### config.mk
export PLATFORM = ihp-sg13g2
export DESIGN_NAME = instruction_encoder
export DESIGN_NICKNAME = d
export VERILOG_FILES = /design/src/rtl/instruction_encoder.sv
export SDC_FILE = /design/constraint.sdc
export NUM_CORES = 1
export LEC_CHECK = 0
export BUFFER_PORTS_ARGS = -buffer_cell sg13g2_buf_2
export CAP_MARGIN = 20
export CORE_MARGIN = 18
export CORE_UTILIZATION = 58
export CTS_CLUSTER_SIZE = 5
export DETAILED_ROUTE_END_ITERATION = 12
export GPL_TIMING_DRIVEN = 0
export PLACE_DENSITY = 0.85
export SLEW_MARGIN = 15
export SYNTH_ARGS = -nofsm -noshare
export SYNTH_HDL_FRONTEND = slang
export SYNTH_SLANG_ARGS = --single-unit
### constraint.sdc
create_clock -name clk -period 2.05 [get_ports clk]
set_input_delay 0.1025 -clock clk [delete_from_list [all_inputs] [get_ports clk]]
set_output_delay 0.1025 -clock clk [all_outputs]
set_load 0.03 [all_outputs]
### src/rtl/instruction_encoder.sv
// instruction_encoder: packs decoded RV32I fields into instruction words, rejects illegal
// immediates/encodings, and queues legal words in a small FIFO.
module instruction_encoder #(
  parameter int DEPTH = 4,
  parameter int CNT_W = 16
) (
  input  logic             clk,
  input  logic             rst_n,
  input  logic             in_valid,
  output logic             in_ready,
  input  logic [6:0]       in_opcode,
  input  logic [4:0]       in_rd,
  input  logic [4:0]       in_rs1,
  input  logic [4:0]       in_rs2,
  input  logic [2:0]       in_funct3,
  input  logic [6:0]       in_funct7,
  input  logic [31:0]      in_imm,
  output logic             out_valid,
  input  logic             out_ready,
  output logic [31:0]      out_instr,
  output logic             err_pulse,
  output logic             err_sticky,
  output logic [CNT_W-1:0] ok_count,
  output logic [CNT_W-1:0] err_count
);
  localparam int AW = $clog2(DEPTH);
  localparam logic [AW:0] FULL = (AW+1)'(DEPTH);
  localparam logic [6:0] OP_R = 7'h33, OP_IMM = 7'h13, OP_LOAD = 7'h03, OP_JALR = 7'h67;
  localparam logic [6:0] OP_S = 7'h23, OP_B = 7'h63, OP_LUI = 7'h37, OP_AUIPC = 7'h17, OP_JAL = 7'h6F;
  logic [31:0] word, i_word, held;
  logic legal, s12, s13, s21, accept, push, pop, bad;
  logic [31:0] mem [DEPTH];
  logic [AW-1:0] wr_ptr, rd_ptr;
  logic [AW:0] cnt;
  assign s12 = in_imm[31:11] == {21{in_imm[11]}};
  assign s13 = in_imm[31:12] == {20{in_imm[12]}};
  assign s21 = in_imm[31:20] == {12{in_imm[20]}};
  assign i_word = {in_imm[11:0], in_rs1, in_funct3, in_rd, in_opcode};
  always_comb begin
    legal = 1'b0;
    word = 32'd0;
    case (in_opcode)
      OP_R: begin
        legal = in_funct7 == 7'h00 || (in_funct7 == 7'h20 && (in_funct3 == 3'd0 || in_funct3 == 3'd5));
        word = {in_funct7, in_rs2, in_rs1, in_funct3, in_rd, in_opcode};
      end
      OP_IMM: begin
        if (in_funct3 == 3'd1 || in_funct3 == 3'd5) begin
          legal = in_imm[31:5] == 27'd0 && (in_funct7 == 7'h00 || (in_funct7 == 7'h20 && in_funct3 == 3'd5));
          word = {in_funct7, in_imm[4:0], in_rs1, in_funct3, in_rd, in_opcode};
        end else begin
          legal = s12;
          word = i_word;
        end
      end
      OP_LOAD: begin
        legal = s12 && in_funct3 != 3'd3 && in_funct3 < 3'd6;
        word = i_word;
      end
      OP_JALR: begin
        legal = s12 && in_funct3 == 3'd0;
        word = i_word;
      end
      OP_S: begin
        legal = s12 && in_funct3 < 3'd3;
        word = {in_imm[11:5], in_rs2, in_rs1, in_funct3, in_imm[4:0], in_opcode};
      end
      OP_B: begin
        legal = s13 && !in_imm[0] && in_funct3 != 3'd2 && in_funct3 != 3'd3;
        word = {in_imm[12], in_imm[10:5], in_rs2, in_rs1, in_funct3, in_imm[4:1], in_imm[11], in_opcode};
      end
      OP_LUI, OP_AUIPC: begin
        legal = in_imm[11:0] == 12'd0;
        word = {in_imm[31:12], in_rd, in_opcode};
      end
      OP_JAL: begin
        legal = s21 && !in_imm[0];
        word = {in_imm[20], in_imm[10:1], in_imm[11], in_imm[19:12], in_rd, in_opcode};
      end
      default: begin
        legal = 1'b0;
        word = 32'd0;
      end
    endcase
  end
  assign in_ready = cnt != FULL;
  assign out_valid = cnt != '0;
  // An empty FIFO keeps presenting the last word that was popped.
  assign out_instr = out_valid ? mem[rd_ptr] : held;
  assign accept = in_valid && in_ready;
  assign push = accept && legal;
  assign bad = accept && !legal;
  assign pop = out_valid && out_ready;
  always_ff @(posedge clk)
    if (push) mem[wr_ptr] <= word;
  always_ff @(posedge clk or negedge rst_n)
    if (!rst_n) begin
      wr_ptr <= '0;
      rd_ptr <= '0;
      cnt <= '0;
      held <= 32'd0;
      err_pulse <= 1'b0;
      err_sticky <= 1'b0;
      ok_count <= '0;
      err_count <= '0;
    end else begin
      wr_ptr <= wr_ptr + AW'(push);
      rd_ptr <= rd_ptr + AW'(pop);
      cnt <= cnt + (AW+1)'(push) - (AW+1)'(pop);
      if (pop) held <= mem[rd_ptr];
      err_pulse <= bad;
      err_sticky <= err_sticky | bad;
      ok_count <= ok_count + CNT_W'(push && ok_count != '1);
      err_count <= err_count + CNT_W'(bad && err_count != '1);
    end
endmodule

---- Yosys cells after proc, flatten, opt, wreduce, memory -nomap -nowiden ----
Memory sizes are Yosys's and may differ from the RTL's.
Cells that the tools add are included.
word-level totals
  register bits after elaboration ......... 73
  output and inout bits ................... 68
  bits in writable memories ............... 128
  input bits .............................. 68
  memories ................................ 1
  logic and storage cells ................. 75
memories
  memory  depth  width  rd ports  clocked after memory_dff  wr ports  RTL line  RTL
  mem     4      32     1         0                         1         32        logic [31:0] mem [DEPTH];
cells by class
  bitwise logic cells ..................... 1
  multiplexer cells ....................... 7
  equality and inequality tests ........... 20
  reductions and logical operators ........ 30
  add/sub/neg operators ................... 6
  order comparisons ....................... 2
operator list
  cell                                                    number
  one-hot mux 32 bit (7 select lines)                     1
  2-to-1 mux 32 bit                                       2
  adder 16 x 1 -> 16 bit                                  2
  inequality test 16 bit (second input constant)          2
  equality test 7 x 6 -> 1 bit (second input constant)    4
  zero test 27 bit                                        1
  equality test 7 bit (second input constant)             3
  equality test 20 bit                                    1
  equality test 19 bit                                    1
  logical AND 1 bit                                       17
  equality test 7 x 5 -> 1 bit (second input constant)    2
  zero test 12 bit                                        1
  equality test 11 bit                                    1
  one-hot mux 1 bit (8 select lines)                      1
  equality test 7 x 2 -> 1 bit (second input constant)    1
  zero test 7 bit                                         1
  inequality test 3 x 2 -> 1 bit (second input constant)  2
  adder 2 x 1 -> 2 bit                                    2
  logical OR 1 bit                                        4
  OR reduction 2 bit                                      2
  adder 3 x 1 -> 3 bit                                    1
  equality test 3 x 1 -> 1 bit (second input constant)    1
  equality test 3 bit (second input constant)             1
  zero test 3 bit                                         1
  8 further kinds                                         11

---- Longest topological paths before layout ----
Gate-level depths: netlist (run 1).
  depth after elaboration ................. 10
  depth in mapped cells ................... 13
  mapped depth without buffers ............ 8

---- Least setup slack after synthesis (run 1) ----
Ideal clock, no wire load.
  path type ............................... input to register
  start ................................... input port in_opcode[3]
  end ..................................... register ok_count[8]
  data required time ...................... 1.923 ns
  arrival ................................. 1.334 ns
  cell stages on the path ................. 10
  setup time .............................. 0.127 ns
  path slack .............................. 0.589 ns
  cell sequence ........................... nand3b_1 > buf_4 > nor4_1 > nand4_1 > nand3_1 > nor3_2 > a221oi_1 > buf_4 > nand4_1 > xnor2_1
on the way
  cells in the longest elaborated chain, start to end .. 6
  elaborated cells between the ends (all ways) .. 14
RTL lines
  element                                                                              RTL line  RTL
  start: declaration                                                                   11        input logic [6:0] in_opcode,
  equality test 7 x 6 -> 1 bit / equality test 7 x 5 -> 1 bit (equally long branches)  42        case (in_opcode)
  OR reduction 2 bit                                                                   42
  one-hot mux 1 bit (8 select lines) *                                                 42
  logical AND 1 bit *                                                                  91        assign push = accept && legal;
  logical AND 1 bit *                                                                  113       ok_count <= ok_count + CNT_W'(push && ok_count != '1);
  adder 16 x 1 -> 16 bit *                                                             113
  end signal: assignment                                                               113
  end: declaration                                                                     23        output logic [CNT_W-1:0] ok_count,
Every way passes the cells marked *; elsewhere a longest branch is shown, timed or not.
A chain may end at the register's enable or synchronous reset.

---- Final worst setup path (run 1) ----
  start ................................... register rd_ptr[0]
  end ..................................... output port out_instr[22]
on the way
  cells in the longest elaborated chain, start to end .. 2
RTL lines
  element                   RTL line  RTL
  start: declaration        33        logic [AW-1:0] wr_ptr, rd_ptr;
  start signal: assignment  108       rd_ptr <= rd_ptr + AW'(pop);
  memory read (4 x 32 bit)  n/a
  2-to-1 mux 32 bit         89        assign out_instr = out_valid ? mem[rd_ptr] : held;
  end: declaration          20        output logic [31:0] out_instr,
Every way passes these cells.

==> results of run 1 <==
## final cells by class
class	instances	area [um^2]	area share, %
plain buffers	73	769	3.54
clock buffers	49	1500	6.92
clock inverters	4	21.8	0.100
inverters	12	65.3	0.300
multi-input cells	609	7250	33.3
flip-flops and latches	196	9600	44.2
tie cells	124	900	4.14
repair buffers	188	1630	7.51
## timing repair
action | in CTS | in global routing
pin swaps | 0 | 0
hold buffers | 1 | 1
gates resized for setup | 4 | 6
endpoints found under the setup margin | 26 | 67
hold endpoints to repair | 1 | 1
## placed cells by master, fill, tap and decap left out, types with 3 or more instances in the layout
master | synthesis | final
tiehi | 1 | 124
xnor2_1 | 25 | 25
buf_1 | 37 | 88
nor4_1 | 11 | 11
inv_1 | 12 | 16
nand2b_1 | 9 | 9
buf_4 | 32 | 33
mux2_1 | 66 | 66
nor4_2 | 3 | 3
a22oi_1 | 17 | 17
buf_2 | 4 | 138
and4_1 | 6 | 6
or3_1 | 5 | 5
nor3_1 | 14 | 13
and3_2 | 6 | 6
a221oi_1 | 16 | 16
buf_8 | 0 | 33
nor2b_1 | 12 | 12
or2_1 | 5 | 5
a21oi_1 | 14 | 14
nand3b_1 | 5 | 5
nand2_1 | 145 | 144
and3_1 | 4 | 4
dfrbpq_1 | 196 | 196
mux4_1 | 31 | 31
nand3_1 | 20 | 20
and2_1 | 17 | 17
nor2_1 | 18 | 18
buf_16 | 0 | 16
o21ai_1 | 130 | 130
xor2_1 | 4 | 4
a21o_1 | 6 | 6
nand4_1 | 17 | 17
## metal layers
metal | wire, um | share of wire, % | GRT usage (%) | vias to the layer above
Metal2 | 20600 | 52 | 30.3 | 3737
Metal3 | 16400 | 41 | 17.7 | 315
Metal1 | - | - | - | 3975
Metal5 | 134 | 0.34 | 0 | -
Metal4 | 2530 | 6.4 | 1.01 | 10
## power groups by stage
stage | clock network [uW] | logic (uW) | registers [uW]
floorplan | 0 | 1230 | 5450
detailed placement | 0 | 1680 | 5400
finish | 3490 | 1700 | 5360
global route | 3660 | 1770 | 5370
global placement | 0 | 1630 | 5400
CTS | 3500 | 1690 | 5360
## registers in the layout, indices dropped and copies added, names as in the netlist
register,count
mem,124
held,31
err_count,16
ok_count,16
cnt,3
rd_ptr,2
wr_ptr,2
err_pulse,1
err_sticky,1
## logic make-up (layout without fill, tap and decap cells)
| group | after synthesis | count (layout) | share of synthesized area [%] |
|---|---|---|---|
| xor+xnor | 29 | 29 | 2.38 |
| simple gates | 300 | 300 | 14.9 |
| compound gates | 183 | 183 | 10.2 |
| buf+inv | 85 | 326 | 4.72 |
| mux | 97 | 97 | 13.5 |
| flops | 196 | 196 | 54.3 |
| other cells | 1 | 124 | 0.0410 |
## through the flow
step	setup slack, ps	total power, uW	TNS (ps)	hold WS (ps)
final	85.5	10600	0	41.9
after global routing	-46.4	10800	-246	-41.3
after CTS	94.4	10500	0	25.6
after detailed placement	-99.8	7080	-4310	276
after global placement	117	7020	0	271
after floorplan	589	6680	0	200
## critical path, delay by kind of cell, from the launching register on
family                 cells  cell delay (ps)
buffers and inverters      4              850
DFF                        1              170
muxes                      2              460
## how the worst min path moves through the flow
| stage | endpoint | cells past startpoint |
|---|---|---|
| after detailed placement | mem[1][24]$_DFFE_PP_ | 2 |
| after global placement | mem[2][16]$_DFFE_PP_ | 2 |
| final | mem[1][3]$_DFFE_PP_ | 3 |
| after global routing | mem[1][3]$_DFFE_PP_ | 3 |
| after floorplan | cnt[0]$_DFF_PN0_ | 0 |
| after CTS | mem[1][3]$_DFFE_PP_ | 3 |
==> reports/metrics.yaml, run 1 <==
outcome:
  status: "finished, violations left"
  violations: "max-fanout violations"
yosys:
  synth.most_common_cell: "dfrbpq_1"
  yosys_warnings: 1
  seq_area_frac_synth_pct: 54.3
  synthFlopType: "dfrbpq_1"
  postSynthAreaPerCell_um2: 19.8
  ys_seq_elements: 196
  syn_inst: 891
  yosysTopAreaCell: "dfrbpq_1"
  synth_cell_types: 33
  syn_area_um2: 17700
  synthTopCellsByArea: "dfrbpq_1 54%, mux2_1 6.8%, mux4_1 6.7%"
  synth_top_area_share_pct: 54.3
  synthTopCellsByCount: "196 x dfrbpq_1, 145 x nand2_1, 130 x o21ai_1"
die:
  die_h_um: 211
  taps: 0
  ios: 136
  initial_core_util_pct: 59.7
  coreArea_um2: 29600
  rows: 45
  die_area_um2: 44400
  die_x_um: 211
setup_path:
  r2r_slack_ps: 180
  cp.arrival_ps: 1860
  r2r_end: "mem[0][20]$_DFFE_PP_"
  crit_type: "flip-flop to primary output"
  path_cells: "buf_1 > buf_1 > buf_2 > mux4_1 > mux2_1 > buf_2"
  timing.rr.start: "cnt[0]$_DFF_PN0_"
  max_stage_delay_ps: 320
  cp-startpoint: "rd_ptr[0]$_DFF_PN0_"
  endpoint_kind: "primary output"
  r2r_cells: 12
  cp-start-kind: "flip-flop"
  worst_ep_required_time_ps: 1950
  cp_max_fo: 8
  slowest_stage: "mux4_1"
  crit_path_end: "out_instr[22]"
clock_tree:
  numCtsBuffers: 49
  clkLatencyLatePin_ps: 390
  cts_setup_buffers: 0
  cts_tree: "built"
  clockBufferDepth: 3
  cts_max_level: 5
  clockRootBuffer: "buf_8"
  clkSinkCount: 196
  clkTransAtPathRegs_ps: 30
detailed_routing:
  first_pass_iters: 4
  vias: 8037
  antenna_left: 0
  drt-vias-per-instance: 6.40
  first_iter_violations: 599
  wl_um: 39600
  drc: 0
  wl_per_cell_um: 31.6
timing:
  report.final.setup_viol: 0
  clock_skew_ps: 26.4
  max_slew.worst_pin.slew_ps: 597
  min_period_ps: 1960
  final-hold-violation-count: 0
  period_share_pct: 95.8
  max_slew_margin_pct: 76.2
  clock.fmax_ghz: 0.509
  drv_fanout: 1
  report.final.slew_viol_count: 0
placement:
  hpwl_um: 30100
  io_buffers: 128
  placed_area_um2: 20200
  gp_congestion: 0.564
  placedCellCount: 1200
global_routing:
  grt_use_total_pct: 11.8
  grt_max_degree: 17
  grt_pass1_vias: 8128
  grt_pass1_wl_um: 59700
  antenna_found_initial: 0
  grt.overflow.total: 0
layout:
  syn2layout_area_growth_pct: 23.0
  n_antenna_cell: 0
  drive_gt1_share_pct: 18.5
  instances_no_fill: 1255
  final_cell_area_um2: 21700
  utilization_pct: 73.4
  fin_nets: 1321
  final.fill_count: 1232
pwr:
  switchingPower_uw: 1920
  powerDensity_nw_per_um2: 485
  p_clk_share_pct: 33.1
  p_sw_share_pct: 18.2
  combPwrFrac_pct: 16.1
  p_int_uw: 8620
  max-vdd-ir-drop_mv: 16.9
  pwr-share-seq_pct: 50.8
  p_leak_uw: 0.651
min_path:
  hp-class: "primary input to flip-flop"
  min_from: "in_opcode[0]"
job:
  maxCapViolations: 0
(Power assumes the default switching activity.)
==> run 2: changes to the inputs <==
--- a/config.mk
+++ b/config.mk
@@ -5,14 +5,14 @@
 export SDC_FILE = /design/constraint.sdc
 export NUM_CORES = 1
 export LEC_CHECK = 0
-export BUFFER_PORTS_ARGS = -buffer_cell sg13g2_buf_2
 export CAP_MARGIN = 20
 export CORE_MARGIN = 18
-export CORE_UTILIZATION = 58
+export CORE_UTILIZATION = 60
 export CTS_CLUSTER_SIZE = 5
 export DETAILED_ROUTE_END_ITERATION = 12
+export DONT_BUFFER_PORTS = 1
 export GPL_TIMING_DRIVEN = 0
-export PLACE_DENSITY = 0.85
+export PLACE_DENSITY = 0.83
 export SLEW_MARGIN = 15
 export SYNTH_ARGS = -nofsm -noshare
 export SYNTH_HDL_FRONTEND = slang
==> run 2 against run 1 <==
The flow still finishes with violations (max-fanout violations). Worst hold slack lost 27 ps. Non-clock buffer count decreased by 111. Core utilization is 1.4 points lower. Combinational power decreased by 8%. Sequential share of layout area rose by 1.6 points. Largest cell class unchanged.
==> reports/metrics.yaml, run 2 (same netlist as run 1, synthesis figures left out) <==
outcome:
  status: "finished, violations left"
  violations: "max-fanout violations"
die:
  coreArea_um2: 29100  # -1.7%
  rows: 45  # unchanged
  die_x_um: 208  # -1.4%
  taps: 0  # unchanged
  ios: 136  # unchanged
  die_area_um2: 43100  # -2.8%
  initial_core_util_pct: 60.7  # +1.0 points
  die_h_um: 208  # -1.4%
timing:
  max_slew.worst_pin.slew_ps: 585  # -12.4 ps
  period_share_pct: 95.3  # -0.52 points
  fin_ws_ps: 96.2  # +10.7 ps
  tns_ps: 0  # unchanged
  max_slew_margin_pct: 76.7  # +0.49 points
  clock.fmax_ghz: 0.512  # +0.55%
  report.final.setup_viol: 0  # unchanged
  drv_fanout: 3  # +2
  report.final.slew_viol_count: 0  # unchanged
  final-hold-violation-count: 0  # unchanged
  clock_skew_ps: 22.1  # -4.34 ps
  holdWs_ps: 14.6  # -27.3 ps
  min_period_ps: 1950  # -10.7 ps
layout:
  syn2layout_area_growth_pct: 18.6
  final_common_cell: "dfrbpq_1"
  drive_gt1_share_pct: 9.79  # -8.7 points
  largest_register_ffs: 124  # unchanged
  most-common-layout-cells: "196 x dfrbpq_1, 144 x nand2_1, 130 x o21ai_1"
  n_antenna_cell: 0  # unchanged
  fin_nets: 1210  # -8.4%
  largest_registers: "mem x124, held x31"
  largest-register: "mem"
  final_cell_area_um2: 21000  # -3.6%
clock_tree:
  numCtsBuffers: 49  # unchanged
  clockBufferDepth: 3  # unchanged
  cts_tree: "built"
  clkTransAtPathRegs_ps: 30  # about the same
  clkLatencyLatePin_ps: 390  # about the same
  clockRootBuffer: "buf_8"
  clkSinkCount: 196  # unchanged
  cts_max_level: 5  # unchanged
global_routing:
  antenna_found_initial: 0  # unchanged
  grt_use_total_pct: 12.0  # +0.12 points
  grt.overflow.total: 0  # unchanged
  grt_max_degree: 73  # +56
  grt_pass1_wl_um: 57500  # -3.6%
  grt_pass1_vias: 7685  # -5.5%
setup_path:
  crit_type: "flip-flop to flip-flop"
  cp.arrival_ps: 2200  # +340 ps
  worst_ep_required_time_ps: 2290  # +340 ps
  cp-start-kind: "flip-flop"
  cp_max_fo: 8  # unchanged
  endpoint_kind: "flip-flop"
detailed_routing:
  vias: 7746  # -3.6%
  first_iter_violations: 540  # -9.8%
  wl_um: 38600  # -2.4%
  antenna_left: 0  # unchanged
  wl_per_cell_um: 33.8  # +7.0%
  first_pass_iters: 7  # +3
  drt-vias-per-instance: 6.77  # +5.7%
  drc: 0  # unchanged
placement:
  gp_congestion: 0.587  # +4.2%
  pre_cts_ws_ps: -247  # -147 ps
  placed_area_um2: 18900  # -6.2%
  io_buffers: 0  # -100%
  hpwl_um: 28800  # -4.2%
pwr:
  powerDensity_nw_per_um2: 499  # +2.9%
  max-vdd-ir-drop_mv: 12.8  # -24%
  p_leak_uw: 0.667  # +2.4%
min_path:
  hp-class: "primary input to flip-flop"
job:
  maxCapViolations: 0  # unchanged
-- run 2: final timing paths --
kind | start | slack (ps) | to | cells past startpoint
min reg2reg | mem[1][25]$_DFFE_PP_ | 280 | mem[1][25]$_DFFE_PP_ | 2
min in group asynchronous | rst_n | 620 | held[6]$_DFFE_PN0P_ | 1
max in group asynchronous | rst_n | 1230 | held[27]$_DFFE_PN0P_ | 2
max reg2reg | cnt[0]$_DFF_PN0_ | 100 | mem[3][30]$_DFFE_PP_ | 12
max | cnt[0]$_DFF_PN0_ | 100 | mem[3][30]$_DFFE_PP_ | 12
min | in_rd[2] | 10 | mem[0][9]$_DFFE_PP_ | 2
-- run 2: layout make-up --
type	count	area, um^2
buffer	73	771
fill	1181	8180
tie	124	900
multi-input combinational	609	7250
clock inverter	4	21.8
timing repair buffer	77	851
sequential	196	9600
clock buffer	49	1500
inverter	12	67.1
-- run 2: layer usage --
metal	global-route usage, %	up-vias	wire, um
Metal1	-	3752	-
Metal2	30.5	3608	19400
Metal3	17.7	376	16000
Metal4	1.07	10	3070
Metal5	0.0739	-	124
-- run 2: critical path, cell delays in order, from the launching register on --
cell,delay [ps]
dfrbpq_1,170
buf_1,120
or3_1,170
buf_2,140
and2_1,170
a22oi_1,120
buf_1,150
a21o_1,130
buf_4,120
buf_4,110
buf_1,220
nand2_1,130
o21ai_1,60
-- run 2: report_power, final --
group / switching (uW) / total (uW) / internal [uW]
registers: 115 / 5420 / 5300
logic: 599 / 1570 / 967
clock network: 1160 / 3490 / 2320
total: 1880 / 10500 / 8590
-- run 2: timing repair --
item | in CTS | in global routing
setup buffers | 0 | 5
gates resized for setup | 4 | 11
cloned | 0 | 0
setup endpoints to repair | 49 | 130
hold buffers | 18 | 8
pin swaps | 0 | 1
hold endpoints to repair | 101 | 70
-- run 2: stage by stage --
| step | instances | total power (uW) | util, % |
|---|---|---|---|
| after floorplan | 1014 | 6680 | - |
| after global placement | 1014 | 6900 | 63.7 |
| after detailed placement | 1060 | 6950 | 64.9 |
| after CTS | 1131 | 10400 | 71.2 |
| after global routing | 1144 | 10700 | 71.9 |
| final | 1144 | 10500 | 71.9 |
==> run 3: changes to the inputs <==
--- a/config.mk
+++ b/config.mk
@@ -11,7 +11,6 @@
 export CTS_CLUSTER_SIZE = 5
 export DETAILED_ROUTE_END_ITERATION = 12
 export DONT_BUFFER_PORTS = 1
-export GPL_TIMING_DRIVEN = 0
 export PLACE_DENSITY = 0.83
 export SLEW_MARGIN = 15
 export SYNTH_ARGS = -nofsm -noshare
==> run 3 against run 2 <==
The run still ends with max-fanout violations unresolved. Final area fell by 0.83%. Setup slack improved by 61 ps. Combinational power is 6% lower. Flip-flop and latch count unchanged. Final cell count is 2.4% lower. Via count increased by 0.80%. Sequential power up 0.9%. Fmax is 3.2% higher. Non-clock buffer count fell by 27. First-iteration DRC count grew 16%. Die area did not move. Highest routed layer unchanged.
==> reports/metrics.yaml, run 3 (same netlist as run 1, synthesis figures left out) <==
outcome:
  status: "finished, violations left"
  violations: "max-fanout violations"
layout:
  syn2layout_area_growth_pct: 17.6
  largest_register_ffs: 124  # unchanged
  drive_gt1_share_pct: 7.52  # -2.3 points
  final.fill_count: 1161  # -1.7%
  most-common-layout-cells: "196 x dfrbpq_1, 145 x nand2_1, 130 x o21ai_1"
  final_common_cell: "dfrbpq_1"
  utilization_pct: 71.3  # -0.60 points
  fin_nets: 1183  # -2.2%
  final_cell_area_um2: 20800  # -0.83%
  largest_registers: "mem x124, held x31"
  n_antenna_cell: 0  # unchanged
  largest-register: "mem"
pwr:
  power_uw: 10500  # -0.18%
  max-vdd-ir-drop_mv: 14.3  # +11%
  powerDensity_nw_per_um2: 503  # +0.65%
  p_leak_uw: 0.686  # +2.9%
clock_tree:
  cts_tree: "built"
  clockRootBuffer: "buf_8"
  clkTransAtPathRegs_ps: 30  # about the same
  clkLatencyLatePin_ps: 380  # about the same
  clockBufferDepth: 3  # unchanged
  clkSinkCount: 196  # unchanged
  cts_max_level: 5  # unchanged
  numCtsBuffers: 49  # unchanged
die:
  ios: 136  # unchanged
  coreArea_um2: 29100  # unchanged
  taps: 0  # unchanged
  initial_core_util_pct: 60.7  # unchanged
  die_x_um: 208  # unchanged
  die_h_um: 208  # unchanged
  die_area_um2: 43100  # unchanged
  rows: 45  # unchanged
placement:
  hpwl_um: 26900  # -6.8%
  placed_area_um2: 18500  # -2.3%
  io_buffers: 0  # unchanged
  gp_congestion: 0.598  # +1.7%
global_routing:
  grt_max_degree: 73  # unchanged
  gr-usage-metal3_pct: 17.3  # -0.35 points
  grt.metal2_usage_pct: 30.5  # about the same
  antenna_found_initial: 0  # unchanged
  top_usage_layer: "Metal2"
  use_metal4_pct: 0.733  # -0.34 points
  grt_use_total_pct: 11.8  # -0.19 points
  grt_pass1_wl_um: 56800  # -1.2%
  grt_pass1_vias: 7683  # -0.026%
  grt.overflow.total: 0  # unchanged
detailed_routing:
  first_pass_iters: 4  # -3
  antenna_left: 0  # unchanged
  drc: 0  # unchanged
  wl_per_cell_um: 34.6  # +2.4%
  drt-vias-per-instance: 6.99  # +3.2%
  wl_um: 38700  # about the same
  first_iter_violations: 624  # +16%
  vias: 7808  # +0.80%
timing:
  period_share_pct: 92.3  # -3.0 points
  min_period_ps: 1890  # -61.2 ps
  final-hold-violation-count: 0  # unchanged
  rsz0062_at_grt: "no"
  report.final.slew_viol_count: 0  # unchanged
  report.final.setup_viol: 0  # unchanged
  clock_skew_ps: 8.41  # -13.6 ps
  clock.fmax_ghz: 0.528  # +3.2%
  tns_ps: 0  # unchanged
  drv_fanout: 2  # -1
  max_slew.worst_pin.slew_ps: 628  # +43.4 ps
  max_slew_margin_pct: 74.9  # -1.7 points
setup_path:
  crit_type: "flip-flop to primary output"
  cp.arrival_ps: 1790  # -410 ps
  cp_max_fo: 8  # unchanged
  endpoint_kind: "primary output"
  r2r_slack_ps: 310  # +210 ps
  cp-start-kind: "flip-flop"
  worst_ep_required_time_ps: 1950  # -340 ps
  r2r_cells: 10  # -2
job:
  maxCapViolations: 0  # unchanged
min_path:
  min_delay_path_depth: 2  # unchanged
  hp-class: "primary input to flip-flop"
## run 3: cell type report
class,count,area (um^2),share of cell area [%]
sequential,196,9600,46.2
inverter,12,65.3,0.314
timing repair buffer,123,1460,7.03
clock buffer,49,1500,7.23
multi-input combinational,609,7240,34.8
clock inverter,4,21.8,0.105
tie,124,900,4.33
## run 3: critical path, stage by stage (launching register included)
cell and delay, ps:
dfrbpq_1 230, nor3_1 160, buf_1 280, buf_1 240
buf_1 210, mux2_1 290
## run 3: worst paths after layout
kind / startpoint / to
setup / recovery: cnt[0]$_DFF_PN0_ / out_instr[25]
hold / removal: in_funct7[3] / mem[2][28]$_DFFE_PP_
setup reg to reg: cnt[2]$_DFF_PN0_ / mem[2][17]$_DFFE_PP_
hold reg to reg: mem[2][27]$_DFFE_PP_ / mem[2][27]$_DFFE_PP_
max in group asynchronous: rst_n / held[6]$_DFFE_PN0P_
min in group asynchronous: rst_n / held[7]$_DFFE_PN0P_
## run 3: power breakdown
part	internal, uW	switching (uW)
Sequential	5300	167
Clock	2320	1190
Combinational	949	522
## run 3: per-layer routing
metal / wire, um / part of all wire (%)
Metal5: 102 / 0.26
Metal4: 2980 / 7.7
Metal3: 15800 / 41
Metal2: 19800 / 51
## run 3: timing repair
item                      4_1_cts  5_1_grt
gates resized for setup         0        0
hold buffers                   41        6
setup buffers                   0        0
hold endpoints to repair      122       72
## run 3: metrics by stage
stage	hold slack, ps	setup WS, ps	std cells
after CTS	-168	127	1111
after floorplan	200	589	1014
after global routing	4.10	37.6	1117
final	12.5	157	1117
after global placement	193	262	1017
after detailed placement	201	128	1017
